===== src/rtl/booth.sv =====
// Registered radix-4 Booth digit recoder with direction flip.
//
// Each cycle one overlapping Booth triplet is decoded into a sign/magnitude
// select code for the downstream partial-product / shift-add multiplexers.
// The code appears on the outputs one clock after the input is sampled.
//
// Ports:
//   clk   in   rising-edge clock
//   rst   in   asynchronous active-high reset, clears all outputs
//   d0_a  in   [2:0] Booth triplet {b(2i+1), b(2i), b(2i-1)}
//              [3]   direction flip, 1 negates the recoded digit
//   c0    out  negate: the selected multiple is subtracted
//   c1    out  select x1 multiple
//   c2    out  select x2 multiple
module booth (
  input  logic       clk,
  input  logic       rst,
  input  logic [3:0] d0_a,
  output logic       c0,
  output logic       c1,
  output logic       c2
);

  logic [2:0] trip;
  logic       flip;
  logic       one;
  logic       two;
  logic       booth_neg;
  logic       neg;

  logic c0_q, c0_d;
  logic c1_q, c1_d;
  logic c2_q, c2_d;

  assign trip = d0_a[2:0];
  assign flip = d0_a[3];

  always_comb begin
    one       = 1'b0;
    two       = 1'b0;
    booth_neg = 1'b0;
    neg       = 1'b0;

    // |digit| = 1 when the two low bits differ; |digit| = 2 for 011 / 100.
    one = trip[1] ^ trip[0];
    two = (trip == 3'b011) || (trip == 3'b100);

    booth_neg = trip[2] & (trip != 3'b111);

    // A zero digit carries no sign, so the flip cannot create a negative zero.
    neg = (booth_neg ^ flip) & (one | two);

    c0_d = neg;
    c1_d = one;
    c2_d = two;
  end

  always_ff @(posedge clk or posedge rst) begin
    if (rst) begin
      c0_q <= 1'b0;
      c1_q <= 1'b0;
      c2_q <= 1'b0;
    end else begin
      c0_q <= c0_d;
      c1_q <= c1_d;
      c2_q <= c2_d;
    end
  end

  assign c0 = c0_q;
  assign c1 = c1_q;
  assign c2 = c2_q;

endmodule


===== config.mk =====
export PLATFORM = asap7
export DESIGN_NAME = booth
export DESIGN_NICKNAME = d
export VERILOG_FILES = /design/src/rtl/booth.sv
export SDC_FILE = /design/constraint.sdc
export NUM_CORES = 1
export LEC_CHECK = 0
export ABC_CLOCK_PERIOD_IN_PS = 80
export BUFFER_PORTS_ARGS = -buffer_cell BUFx2_ASAP7_75t_R
export CAP_MARGIN = 20
export CORE_AREA = 0.8 0.8 4.9 5.1
export CORNER = BC
export DETAILED_ROUTE_END_ITERATION = 8
export DIE_AREA = 0 0 5.7 5.9
export MAX_ROUTING_LAYER = M5
export PLACE_DENSITY = 0.45
export SLEW_MARGIN = 20
export SYNTH_ARGS = -nofsm -noshare
export SYNTH_HDL_FRONTEND = slang
export SYNTH_SLANG_ARGS = --single-unit

===== constraint.sdc =====
# times in ps, capacitances in fF
create_clock -name clk -period 80 [get_ports clk]
set_input_delay 4 -clock clk [delete_from_list [all_inputs] [get_ports clk]]
set_output_delay 4 -clock clk [all_outputs]
set_load 0.5 [all_outputs]

===== asap7_excerpts/config.mk =====
# Excerpt of asap7/config.mk
# The design's config.mk overrides what is set with ?=.
export DONT_USE_CELLS          = *x1p*_ASAP7* *xp*_ASAP7*
export DONT_USE_CELLS          += SDF* ICG*
export IO_PLACER_H             ?= M4
export IO_PLACER_V             ?= M5
export MIN_ROUTING_LAYER       ?= M2
export MIN_CLK_ROUTING_LAYER   ?= M4
export MAX_ROUTING_LAYER       ?= M7

===== asap7_excerpts/tech.lef =====
# Excerpt of asap7/lef/asap7_tech_1x_201209.lef
LAYER M1
  TYPE ROUTING ;
  DIRECTION VERTICAL ;
  PITCH 0.036 ;
  WIDTH 0.018 ;
END M1
LAYER M2
  TYPE ROUTING ;
  DIRECTION HORIZONTAL ;
  WIDTH 0.018 ;
  PITCH 0.045 0.036 ;
END M2
LAYER M3
  TYPE ROUTING ;
  DIRECTION VERTICAL ;
  PITCH 0.036 ;
  WIDTH 0.018 ;
END M3
LAYER M4
  TYPE ROUTING ;
  DIRECTION HORIZONTAL ;
  PITCH 0.048 ;
  WIDTH 0.024 ;
END M4
LAYER M5
  TYPE ROUTING ;
  DIRECTION VERTICAL ;
  PITCH 0.048 ;
  WIDTH 0.024 ;
END M5
LAYER M6
  TYPE ROUTING ;
  DIRECTION HORIZONTAL ;
  PITCH 0.064 ;
  WIDTH 0.032 ;
END M6
LAYER M7
  TYPE ROUTING ;
  DIRECTION VERTICAL ;
  PITCH 0.064 ;
  WIDTH 0.032 ;
  TYPE ROUTING ;
  DIRECTION VERTICAL ;
END M7
# Excerpt of asap7/lef/asap7sc7p5t_28_R_1x_220121a.lef
SITE asap7sc7p5t
  CLASS CORE ;
  SIZE 0.054 BY 0.270 ;
END asap7sc7p5t

===== asap7_excerpts/setRC.tcl =====
# Excerpt of asap7/setRC.tcl
# kohm/um and fF/um, for estimates until the routed wires are extracted.
set_layer_rc -layer M2 -resistance 4.62311E-02 -capacitance 1.84542E-01
set_layer_rc -layer M3 -resistance 3.63251E-02 -capacitance 1.53955E-01
set_layer_rc -layer M4 -resistance 2.03083E-02 -capacitance 1.89434E-01
set_layer_rc -layer M5 -resistance 1.93005E-02 -capacitance 1.71593E-01
set_layer_rc -layer M6 -resistance 1.18619E-02 -capacitance 1.76146E-01
set_layer_rc -layer M7 -resistance 1.25311E-02 -capacitance 1.47030E-01
set_wire_rc -signal -resistance 3.23151E-02 -capacitance 1.73323E-01
set_wire_rc -clock -resistance 5.13971E-02 -capacitance 1.44549E-01

===== asap7_excerpts/cells.lib =====
/* An excerpt, not the whole library; the values are those that the flow read. Cells: for some kinds
   of gate, the type with the most instances after synthesis (run 1). It also covers part of the
   worst setup path after synthesis (run 1). Delay tables are given for some arcs of that path, cut
   to the rows and columns near its slews and loads. Where several tables fit an arc's edges, the
   slowest sets its delay; tables that set no delay on this path are left out. Units and nominal
   conditions, the same in each file, are given once. Other cells, attributes and tables are
   omitted. */
/* asap7/lib/NLDM/asap7sc7p5t_AO_RVT_FF_nldm_211120.lib.gz */
library (asap7sc7p5t_AO_RVT_FF_nldm_211120) {
  delay_model : table_lookup;
  capacitive_load_unit (1,ff);
  leakage_power_unit : "1pW";
  time_unit : "1ps";
  voltage_unit : "1V";
  input_threshold_pct_fall : 50;
  input_threshold_pct_rise : 50;
  nom_temperature : 0;
  nom_voltage : 0.77;
  output_threshold_pct_fall : 50;
  output_threshold_pct_rise : 50;
  slew_lower_threshold_pct_fall : 10;
  slew_lower_threshold_pct_rise : 10;
  slew_upper_threshold_pct_fall : 90;
  slew_upper_threshold_pct_rise : 90;
  operating_conditions (PVT_0P77V_0C) {
    process : 1;
    temperature : 0;
    voltage : 0.77;
  }
  lu_table_template (delay_template_7x7_x1) {
    variable_1 : input_net_transition;
    variable_2 : total_output_net_capacitance;
  }
  cell (AO21x2_ASAP7_75t_R) {
    area : 0.10206;
    pin (Y) {
      direction : output;
      function : "(A1 * A2) + (B)";
      timing () {
        related_pin : "B";
        timing_sense : positive_unate;
        timing_type : combinational;
        when : "(!A1 * A2)";
        cell_fall (delay_template_7x7_x1) {
          index_1 ("5, 10");
          index_2 ("1.44, 2.88, 5.76");
          values ( \
            "18.1785, 20.662, 24.7912", \
            "19.3055, 21.7976, 25.9234" \
          );
        }
      }
    }
    pin (A1) {
      direction : input;
      capacitance : 0.619635;
    }
    pin (A2) {
      direction : input;
      capacitance : 0.635558;
    }
    pin (B) {
      direction : input;
      capacitance : 0.635811;
    }
  }
  cell (AOI21x1_ASAP7_75t_R) {
    area : 0.11664;
    leakage_power () {
      value : 80.7926;
    }
    pin (Y) {
      direction : output;
      function : "(!A1 * !B) + (!A2 * !B)";
    }
    pin (A1) {
      direction : input;
      capacitance : 1.23979;
    }
    pin (A2) {
      direction : input;
      capacitance : 1.08977;
    }
    pin (B) {
      direction : input;
      capacitance : 1.24162;
    }
  }
}
/* asap7/lib/NLDM/asap7sc7p5t_INVBUF_RVT_FF_nldm_220122.lib.gz */
library (asap7sc7p5t_INVBUF_RVT_FF_nldm_211120) {
  lu_table_template (delay_template_7x7_x1) {
    variable_1 : input_net_transition;
    variable_2 : total_output_net_capacitance;
  }
  cell (INVx1_ASAP7_75t_R) {
    area : 0.04374;
    leakage_power () {
      value : 32.6162;
    }
    pin (Y) {
      direction : output;
      function : "!A";
    }
    pin (A) {
      direction : input;
      capacitance : 0.683716;
    }
  }
  cell (INVx2_ASAP7_75t_R) {
    area : 0.05832;
    pin (Y) {
      direction : output;
      function : "!A";
      timing () {
        related_pin : "A";
        timing_sense : negative_unate;
        timing_type : combinational;
        cell_fall (delay_template_7x7_x1) {
          index_1 ("5, 10");
          index_2 ("1.44, 2.88");
          values ( \
            "4.47426, 6.20442", \
            "5.5889, 7.70026" \
          );
        }
      }
    }
    pin (A) {
      direction : input;
      capacitance : 1.32045;
    }
  }
}
/* asap7/lib/NLDM/asap7sc7p5t_OA_RVT_FF_nldm_211120.lib.gz */
library (asap7sc7p5t_OA_RVT_FF_nldm_211120) {
  lu_table_template (delay_template_7x7_x1) {
    variable_1 : input_net_transition;
    variable_2 : total_output_net_capacitance;
  }
  cell (OA211x2_ASAP7_75t_R) {
    area : 0.11664;
    leakage_power () {
      value : 109.87;
    }
    pin (Y) {
      direction : output;
      function : "(A1 * B * C) + (A2 * B * C)";
      timing () {
        related_pin : "B";
        timing_sense : positive_unate;
        timing_type : combinational;
        when : "(A1 * A2 * C)";
        cell_fall (delay_template_7x7_x1) {
          index_1 ("5, 10");
          index_2 ("1.44, 2.88");
          values ( \
            "25.5709, 28.4498", \
            "27.1545, 30.0301" \
          );
        }
      }
    }
    pin (A1) {
      direction : input;
      capacitance : 0.541166;
    }
    pin (A2) {
      direction : input;
      capacitance : 0.570419;
    }
    pin (B) {
      direction : input;
      capacitance : 0.437017;
    }
    pin (C) {
      direction : input;
      capacitance : 0.447261;
    }
  }
}
/* asap7/lib/NLDM/asap7sc7p5t_SIMPLE_RVT_FF_nldm_211120.lib.gz */
library (asap7sc7p5t_SIMPLE_RVT_FF_nldm_250407) {
  cell (XOR2x2_ASAP7_75t_R) {
    area : 0.16038;
    cell_leakage_power : 157.72;
    leakage_power () {
      value : 157.72;
    }
    pin (Y) {
      direction : output;
      function : "(A * !B) + (!A * B)";
    }
    pin (A) {
      direction : input;
      capacitance : 0.995826;
    }
    pin (B) {
      direction : input;
      capacitance : 1.08174;
    }
  }
}
/* asap7/lib/NLDM/asap7sc7p5t_SEQ_RVT_FF_nldm_220123.lib */
library (asap7sc7p5t_SEQ_RVT_FF_nldm_220123) {
  cell (DFFASRHQNx1_ASAP7_75t_R) {
    area : 0.37908;
    leakage_power () {
      value : 190.671;
    }
    pin (QN) {
      direction : output;
      function : "IQN";
    }
    pin (CLK) {
      direction : input;
      capacitance : 0.503152;
    }
    pin (D) {
      direction : input;
      capacitance : 0.623429;
    }
    pin (RESETN) {
      direction : input;
      capacitance : 0.802909;
    }
    pin (SETN) {
      direction : input;
      capacitance : 1.16446;
    }
    ff (IQN,IQNN) {
      clear : "!SETN";
      clocked_on : "CLK";
      next_state : "!D";
      preset : "!RESETN";
    }
  }
}

[The excerpt's cells in the synthesized netlist (run 1)]
Cells by type
  INVx1: count 4, area 0.175 um^2
  DFFASRHQNx1: count 3, area 1.137 um^2
  XOR2x2: count 1, area 0.160 um^2
  AOI21x1: count 1, area 0.117 um^2
  OA211x2: count 1, area 0.117 um^2
  AO21x2: count 1, area 0.102 um^2
  INVx2: count 1, area 0.058 um^2
  other types (4): count 4, area 0.306 um^2
  all cells: count 16, area 2.172 um^2

[Cell delays on the worst setup path before layout (run 1)]
No wires, ideal clock.
Launch
  kind: input to register
  input arrival: 4.0 ps
Arc by arc
  INVx2: timing arc A to Y, transitions rise to fall, input transition 0.0 ps, fanout 2, output load 1.06 fF, arc delay 3.0 ps
  OA211x2: timing arc B to Y, transitions fall to fall, input transition 2.7 ps, fanout 1, output load 0.64 fF, arc delay 23.2 ps
  AO21x2: timing arc B to Y, transitions fall to fall, input transition 9.2 ps, fanout 1, output load 0.62 fF, arc delay 17.7 ps
End of the path
  data arrival time: 48.0 ps
  data required time: 74.8 ps
  setup slack: 26.8 ps

==> metrics, run 1 <==
HP Class input pin to register; Reg power frac 27.8%; synthesized instance count 16; worst vdd rail ir drop approximately 0.0056 V; Max Transition Viols Final 0; gr usage total under 10%; DRC Markers 0; share of the synthesized area in the top cell type 52.3%; Die Area about 34 um2; P_sw 0.0000450 W; detailed placement HPWL roughly 29 um; main area contributors after synthesis DFFASRHQNx1, INVx1, XOR2x2; post-synth cell types 11; num rows 15; failing checks negative setup slack; setup TNS -16.3 ps; Area Growth Syn to Fin 100%; grt ovf 0; PnR worst setup slack -5.62 ps; run status complete, but fails checks; most frequent cell after synthesis INVx1; total CTS buffers 3; clock buffer depth 2; sw frac 24.9%; vias in the first global route 205; Final Hold Viols 0; Die Height 5.90 um; sequential area share after synthesis 52.3%; hold path endpoint c1; TritonCTS clock tree built; top cells by count, synth INVx1, DFFASRHQNx1; internal power around 0.00014 W; H-tree depth 1; Mapped Area 2.17 um2; leak pwr around 1.7 nW; FF+latch count, synth 3; first-pass GRT wire length 77 um; GP Congestion 0.495; Ant. Diodes 0; Fmax 11700 MHz; share of cells above drive strength 1 58.8%; Startpoint Class register; Final period util 107%; antenna viol nets, final 0; worst path arrival time between 80 and 90 ps; Final Setup Violations 3; asr flop ratio synth 100%; Routed Wire Length about 38 um; DR WL/cell 0.594 um; Design Area, Final 4.34 um2; Starting Density 13.2%; core area 16.4 um2; RSZ-0062 raised after global routing true; Max FO, Critical Path 1; Layout Nets 41; IO Pins 9; slew margin rel. 94.4%; drt first pass iters 1; cell taking the most area after synthesis DFFASRHQNx1; fin crit period 85.6 ps; Setup WS pre-CTS 9.02 ps; hold depth 2; CP required 76 ps; Root Buffer BUFx2; final core utilization 26.5%; Clk pwr share between 50% and 60%; CP Capture Type output pin; Combinational Power Share 19.8%; Ys Warns 1; die width around 5.7 um; hold wc startpoint d0_a[0]; DR vias/cell 2.75; IO buf count 8; mean post-synth cell area 0.136 um2; Area after DPL 3.72 um2; via count 176; Num Clock Sinks 3; Worst-path clk slew 7 ps; Main synth FF type DFFASRHQNx1; PD cells between 40000 and 50000 nW/um2; Worst Max-Slew Pin Slew between 15 and 20 ps; largest net degree at the start of global routing 6; critical path class register to output pin; Initial DRC Count 0; Setup Buffers After CTS 0; Max Cap Viol 0
-- worst max-delay path, cell delays in order, from the launching register on --
cell         delay [ps]
DFFASRHQNx1          37
INVx1                 8
BUFx3                12
-- final cells by class --
class | instances | area (um2)
flip-flops and latches | 3 | 1.14
well taps | 30 | 0.875
tie cells | 3 | 0.131
fillers | 91 | 12.1
repair buffers | 12 | 0.919
clock buffers | 4 | 0.292
inverters | 5 | 0.233
multi-input cells | 7 | 0.758
-- layout by cell type, fill, tap and decap left out --
cell and count:
INVx2 1, BUFx3 3, AND3x1 1, AO21x2 1, XOR2x2 1, INVx1 4
OA211x2 1, AO21x1 1, NOR2x1 1, TIEHIx1 3, AOI21x1 1, BUFx2 13
DFFASRHQNx1 3
-- logic make-up (layout without fill, tap and decap cells) --
| family | after synthesis | in the layout | share of synthesized area [%] |
|---|---|---|---|
| AOI/OAI and AO/OA | 4 | 4 | 19.5 |
| other | 1 | 3 | 2.01 |
| xor gates and xnor gates | 1 | 1 | 7.38 |
| DFF | 3 | 3 | 52.3 |
| buffers and inverters | 5 | 21 | 10.7 |
| and+or+nand+nor | 2 | 2 | 8.05 |
-- flip-flops by register name, summed over array words and instances, names as in the netlist --
register,flops
c0,1
c1,1
c2,1
-- timing repair --
action                                 4_1_cts  5_1_grt
setup endpoints to repair                    3        3
endpoints found under the hold margin        5        0
resized for setup                            3        0
hold buffers                                 4        0
-- per-stage QoR --
| stage | total power, W | std cells | hold WS, ps |
|---|---|---|---|
| global route | 0.000192 | 64 | 1.37 |
| floorplan | 0.0000648 | 18 | -5.28 |
| finish | 0.000181 | 64 | 2.44 |
| CTS | 0.000182 | 64 | 1.89 |
| global placement | 0.0000806 | 56 | 9.81 |
| detailed placement | 0.0000806 | 56 | 9.69 |
-- routing by layer --
metal	GRT usage [%]	vias up	wire length, um
M1	-	80	-
M2	3.68	77	14
M3	2.76	14	14
M4	2.22	5	6
M5	1.97	0	2
M6	-	0	0
M7	-	-	0
-- power by group through the flow --
stage / Clock [W] / Sequential (W) / Combinational (W)
after global routing: 0.000103 / 0.0000506 / 0.0000384
final: 0.0000945 / 0.0000503 / 0.0000358
after detailed placement: 0 / 0.0000508 / 0.0000297
after floorplan: 0 / 0.0000508 / 0.0000141
after global placement: 0 / 0.0000508 / 0.0000298
after CTS: 0.0000961 / 0.0000502 / 0.0000359
-- worst max-delay path by stage --
stage                 start  to  slack, ps  depth (start not counted)
floorplan           d0_a[2]  c0         27                          3
CTS                      c2  c2         -6                          2
global placement    d0_a[2]  c0          9                          4
detailed placement  d0_a[2]  c0          9                          4
global route             c1  c1        -11                          2
finish                   c1  c1         -6                          2
Power figures use the tool's default switching activity.
==> inputs of run 2 (changes only) <==
- PLACE_DENSITY: 0.45 -> 0.36
==> run 2 against run 1 <==
Net effect:
- the flow still finishes with violations (negative setup slack)
- sequential share of layout area stayed put
- utilization unchanged
- global-route usage fell by 0.20 points
- hold slack better by 0.20 ps
- die area unchanged
- critical path depth unchanged
- critical path type unchanged
- highest routed layer unchanged
==> metrics, run 2 (synthesis results as in run 1) <==
Slowest-stage cell, CP DFFASRHQNx1; Final period util 107%; Root Buffer BUFx2; CP required 76 ps; IO Pins 9; P_sw 0.0000436 W; Reg power frac 28.0%; Die Area 33.6 um2; PnR worst setup slack -5.43 ps; internal power 0.000136 W; final core utilization a little over a quarter; Max Cap Viol 0; CP Capture Type output pin; Final Setup Violations 3; slew margin rel. 94.4%; DRC Markers 0; clock buffer depth 2; Combinational Power Share 19.9%; Area after DPL between 3 and 4 um2; critical path, cell by cell INVx1 -> BUFx3; sw frac 24.3%; drt first pass iters 2; Min Hold Slack between 2 and 3 ps; Clk pwr share 52.0%; DR vias/cell 2.66; share of cells above drive strength 1 between 50% and 60%; run status complete, but fails checks; first-pass GRT wire length 71 um; Final Hold Viols 0; core area 16.4 um2; max incr delay on CP 37 ps; Fmax roughly 12000 MHz; grt ovf 0; Initial DRC Count 1; fillers 84; Max FO, Critical Path 1; antenna viol nets, final 0; GP Congestion around 0.48; hold path endpoint c1; DR WL/cell roughly 0.55 um; fin crit period 85.4 ps; leak pwr 1.72 nW; Layout Nets between 40 and 50; IO buf count 8; routed length on M2 16 um; Area Growth Syn to Fin 100%; gr usage total between 2 and 3%; via count 170; Routed Wire Length 35 um; total CTS buffers 3; largest net degree at the start of global routing 6; hold depth 2; PD cells 41300 nW/um2; vias in the first global route ~190; critical path class register to output pin; HP Class input pin to register; TritonCTS clock tree built; RSZ-0062 raised after global routing true; worst vdd rail ir drop between 0.006 and 0.007 V; hold wc startpoint d0_a[0]; area of the multi-input gates 0.758 um2; failing checks negative setup slack; Setup Buffers After CTS 0; total power 0.000179 W; H-tree depth 1; commonest cells after routing, fill and taps aside BUFx2, INVx1, DFFASRHQNx1, TIEHIx1, BUFx3; sequential cell area 1.14 um2; num rows 15; Starting Density 13.2%; die width 5.70 um; detailed placement HPWL 31.5 um; Worst-path clk slew 7 ps; Startpoint Class register; Ant. Diodes 0; commonest non-fill, non-tap cell in the layout BUFx2; Num Clock Sinks 3; M3 WL post-DR 13 um; Max Transition Viols Final 0; Design Area, Final 4.34 um2; Worst Max-Slew Pin Slew 18.1 ps; DR WL M4 roughly 2 um; worst path arrival time a little over 80 ps; Die Height ~6 um
==> run 2: cell counts in the layout (fill, tap and decap cells not counted) <==
No cell type changed its count.
==> run 2: worst max path at each step <==
| stage | slack, ps | cells after the start | start | end |
|---|---|---|---|---|
| 2_1_floorplan | 27 | 3 | d0_a[2] | c0 |
| 3_3_place_gp | 10 | 4 | d0_a[2] | c0 |
| 3_5_place_dp | 9 | 4 | d0_a[2] | c0 |
| 4_1_cts | -6 | 2 | c2 | c2 |
| 5_1_grt | -9 | 2 | c2 | c2 |
| 6_report | -5 | 2 | c2 | c2 |
==> run 2: layout make-up <==
cell class / instances / area share (%)
Sequential cell: 3 / 26.2
Tie cell: 3 / 3.02
Multi-Input combinational cell: 7 / 17.4
Tap cell: 30 / 20.1
Inverter: 5 / 5.37
Clock buffer: 4 / 6.71
Timing Repair Buffer: 12 / 21.1
==> run 2: routing by layer <==
layer	part of all wire [%]	up-vias	global-route usage (%)
M2	46	75	3.46
M3	37	12	2.86
M7	0	-	-
M5	8.6	0	2.76
M6	0	0	-
M1	-	80	-
M4	5.7	3	0.739
==> run 2: repair_timing <==
action / in CTS / in global routing
hold buffers: 4 / 0
endpoints found under the setup margin: 3 / 3
cloned: 0 / 0
pin swaps: 0 / 0
endpoints found under the hold margin: 5 / 0
gates resized for setup: 3 / 0
==> run 2: per-stage QoR <==
| step | setup slack [ps] | setup TNS [ps] | std cells |
|---|---|---|---|
| detailed placement | 9.12 | 0 | 56 |
| finish | -5.43 | -15.1 | 64 |
| floorplan | 26.8 | 0 | 18 |
| global placement | 9.63 | 0 | 56 |
| global route | -9.47 | -28.1 | 64 |
| CTS | -5.88 | -16.9 | 64 |
==> run 2: worst max-delay path, delay by kind of cell, from the launching register on <==
| kind | cells | cell delay [ps] |
|---|---|---|
| flops | 1 | 37 |
| buf+inv | 2 | 20 |
==> run 2: power groups by stage <==
stage	clock [W]	sequential (W)	combinational [W]
after floorplan	0	0.0000508	0.0000141
after global placement	0	0.0000508	0.0000297
after detailed placement	0	0.0000508	0.0000299
after CTS	0.0000950	0.0000502	0.0000362
after global routing	0.000102	0.0000504	0.0000383
final	0.0000933	0.0000502	0.0000357
==> inputs of run 3 (changes only) <==
- ABC_CLOCK_PERIOD_IN_PS: 80 -> 100
- clock period: 80 -> 100 ps (I/O delays scaled with it)
==> run 3 against run 2 <==
Net effect:
- the flow now finishes without violations
- routed wire length did not move
- first-iteration DRC count is the same
- clock-buffer cell count did not move
- critical path type unchanged
- sequential power down 20%
- non-clock buffer count is the same
- critical endpoint unchanged
- global-route usage stayed put
- clock power is 20% lower
- highest routed layer unchanged
- via count did not move
- setup slack improved by 19 ps
==> metrics, run 3 (synthesis results as in run 1) <==
Startpoint Class register; M3 WL post-DR 13 um; setup TNS 0 ps; Final Hold Viols 0; RSZ-0062 raised after global routing false; Starting Density 13.2%; PD cells around 33000 nW/um2; Final period util between 80% and 90%; GP Congestion 0.477; grt ovf 0; routed length on M2 15 um; Min Hold Slack 3.64 ps; Final Setup Violations 0; core area between 15 and 20 um2; worst vdd rail ir drop 0.00504 V; Placed Cells 56; num rows 15; gr usage total between 2 and 3%; CP required 95 ps; Routed Wire Length 35 um; DR WL/cell roughly 0.55 um; Layout Nets between 40 and 50; DRC Markers 0; final non-filler cell total 64; commonest cells after routing, fill and taps aside BUFx2, INVx1, DFFASRHQNx1, TIEHIx1; H-tree depth 1; DR vias/cell ~2.7; Root Buffer BUFx2; Num Clock Sinks 3; IO buf count 8; critical path class register to output pin; fin crit period roughly 86 ps; slew margin rel. 94.4%; worst path arrival time ~81 ps; Ant. Diodes 0; Max Cap Viol 0; Die Height just under 6 um; commonest non-fill, non-tap cell in the layout BUFx2; Max Transition Viols Final 0; leak pwr 1.65 nW; first-pass GRT wire length ~70 um; Area Growth Syn to Fin 98.0%; vias in the first global route 194; Max FO, Critical Path 1; DR WL M4 approximately 3 um; total CTS buffers 3; drt first pass iters 2; HP Class input pin to register; detailed placement HPWL 31.5 um; share of cells above drive strength 1 about three fifths; Worst Max-Slew Pin Slew about 18 ps; Worst-path clk slew 7 ps; die width between 5 and 6 um; antenna viol nets, final 0; IO Pins 9; Initial DRC Count 1; Die Area 33.6 um2; largest net degree at the start of global routing 6; run status finished clean; Fmax 11600 MHz; clock buffer depth 2; via count 170; TritonCTS clock tree built; CP Capture Type output pin
run 3: cell types whose count changed in the layout (fill, tap and decap cells not counted):
| cell | before | now |
|---|---|---|
| BUFx3 | 3 | 0 |
| BUFx2 | 13 | 16 |
run 3: per-layer routing:
| layer | GRT usage (%) | share of wire [%] |
|---|---|---|
| M7 | - | 0 |
| M6 | - | 0 |
| M5 | 2.76 | 8.6 |
| M4 | 0.862 | 8.6 |
| M3 | 2.86 | 37 |
| M2 | 3.35 | 43 |
run 3: repair_timing:
item | CTS | global route
hold buffers | 3 | 1
setup buffers | 0 | 0
resized for setup | 0 | 0
endpoints found under the hold margin | 5 | 1
run 3: power by group:
part,leakage [nW],internal [W],switching (W)
sequential,0.342,0.0000392,0.00000103
clock,0.174,0.0000521,0.0000225
combinational,1.13,0.0000158,0.0000111
run 3: worst max-delay path, cell delays in order, from the launching register on:
cell         delay [ps]
DFFASRHQNx1          37
INVx1                 7
BUFx2                12
run 3: cell type report:
| type | instances | area, um2 |
|---|---|---|
| Tie cell | 3 | 0.131 |
| Inverter | 5 | 0.233 |
| Fill cell | 86 | 12.1 |
| Clock buffer | 4 | 0.292 |
| Tap cell | 30 | 0.875 |
| Timing Repair Buffer | 12 | 0.875 |
| Sequential cell | 3 | 1.14 |
| Multi-Input combinational cell | 7 | 0.758 |
run 3: per-stage QoR:
stage / area, um2 / setup WS (ps) / utilization (%) / total power [W]
floorplan: 2.26 / 45.8 / - / 0.0000519
global placement: 3.72 / 28.6 / 22.7 / 0.0000644
detailed placement: 3.72 / 28.1 / 22.7 / 0.0000646
CTS: 4.23 / 12.8 / 25.8 / 0.000143
global route: 4.30 / 9.23 / 26.2 / 0.000151
finish: 4.30 / 13.7 / 26.2 / 0.000142
run 3: worst paths after layout:
kind                         start  end  slack [ps]  cells after the start
max in group asynchronous      rst   c1          85                      4
hold / removal             d0_a[0]   c1           4                      2
min in group asynchronous      rst   c2           4                      4
setup / recovery                c2   c2          14                      2
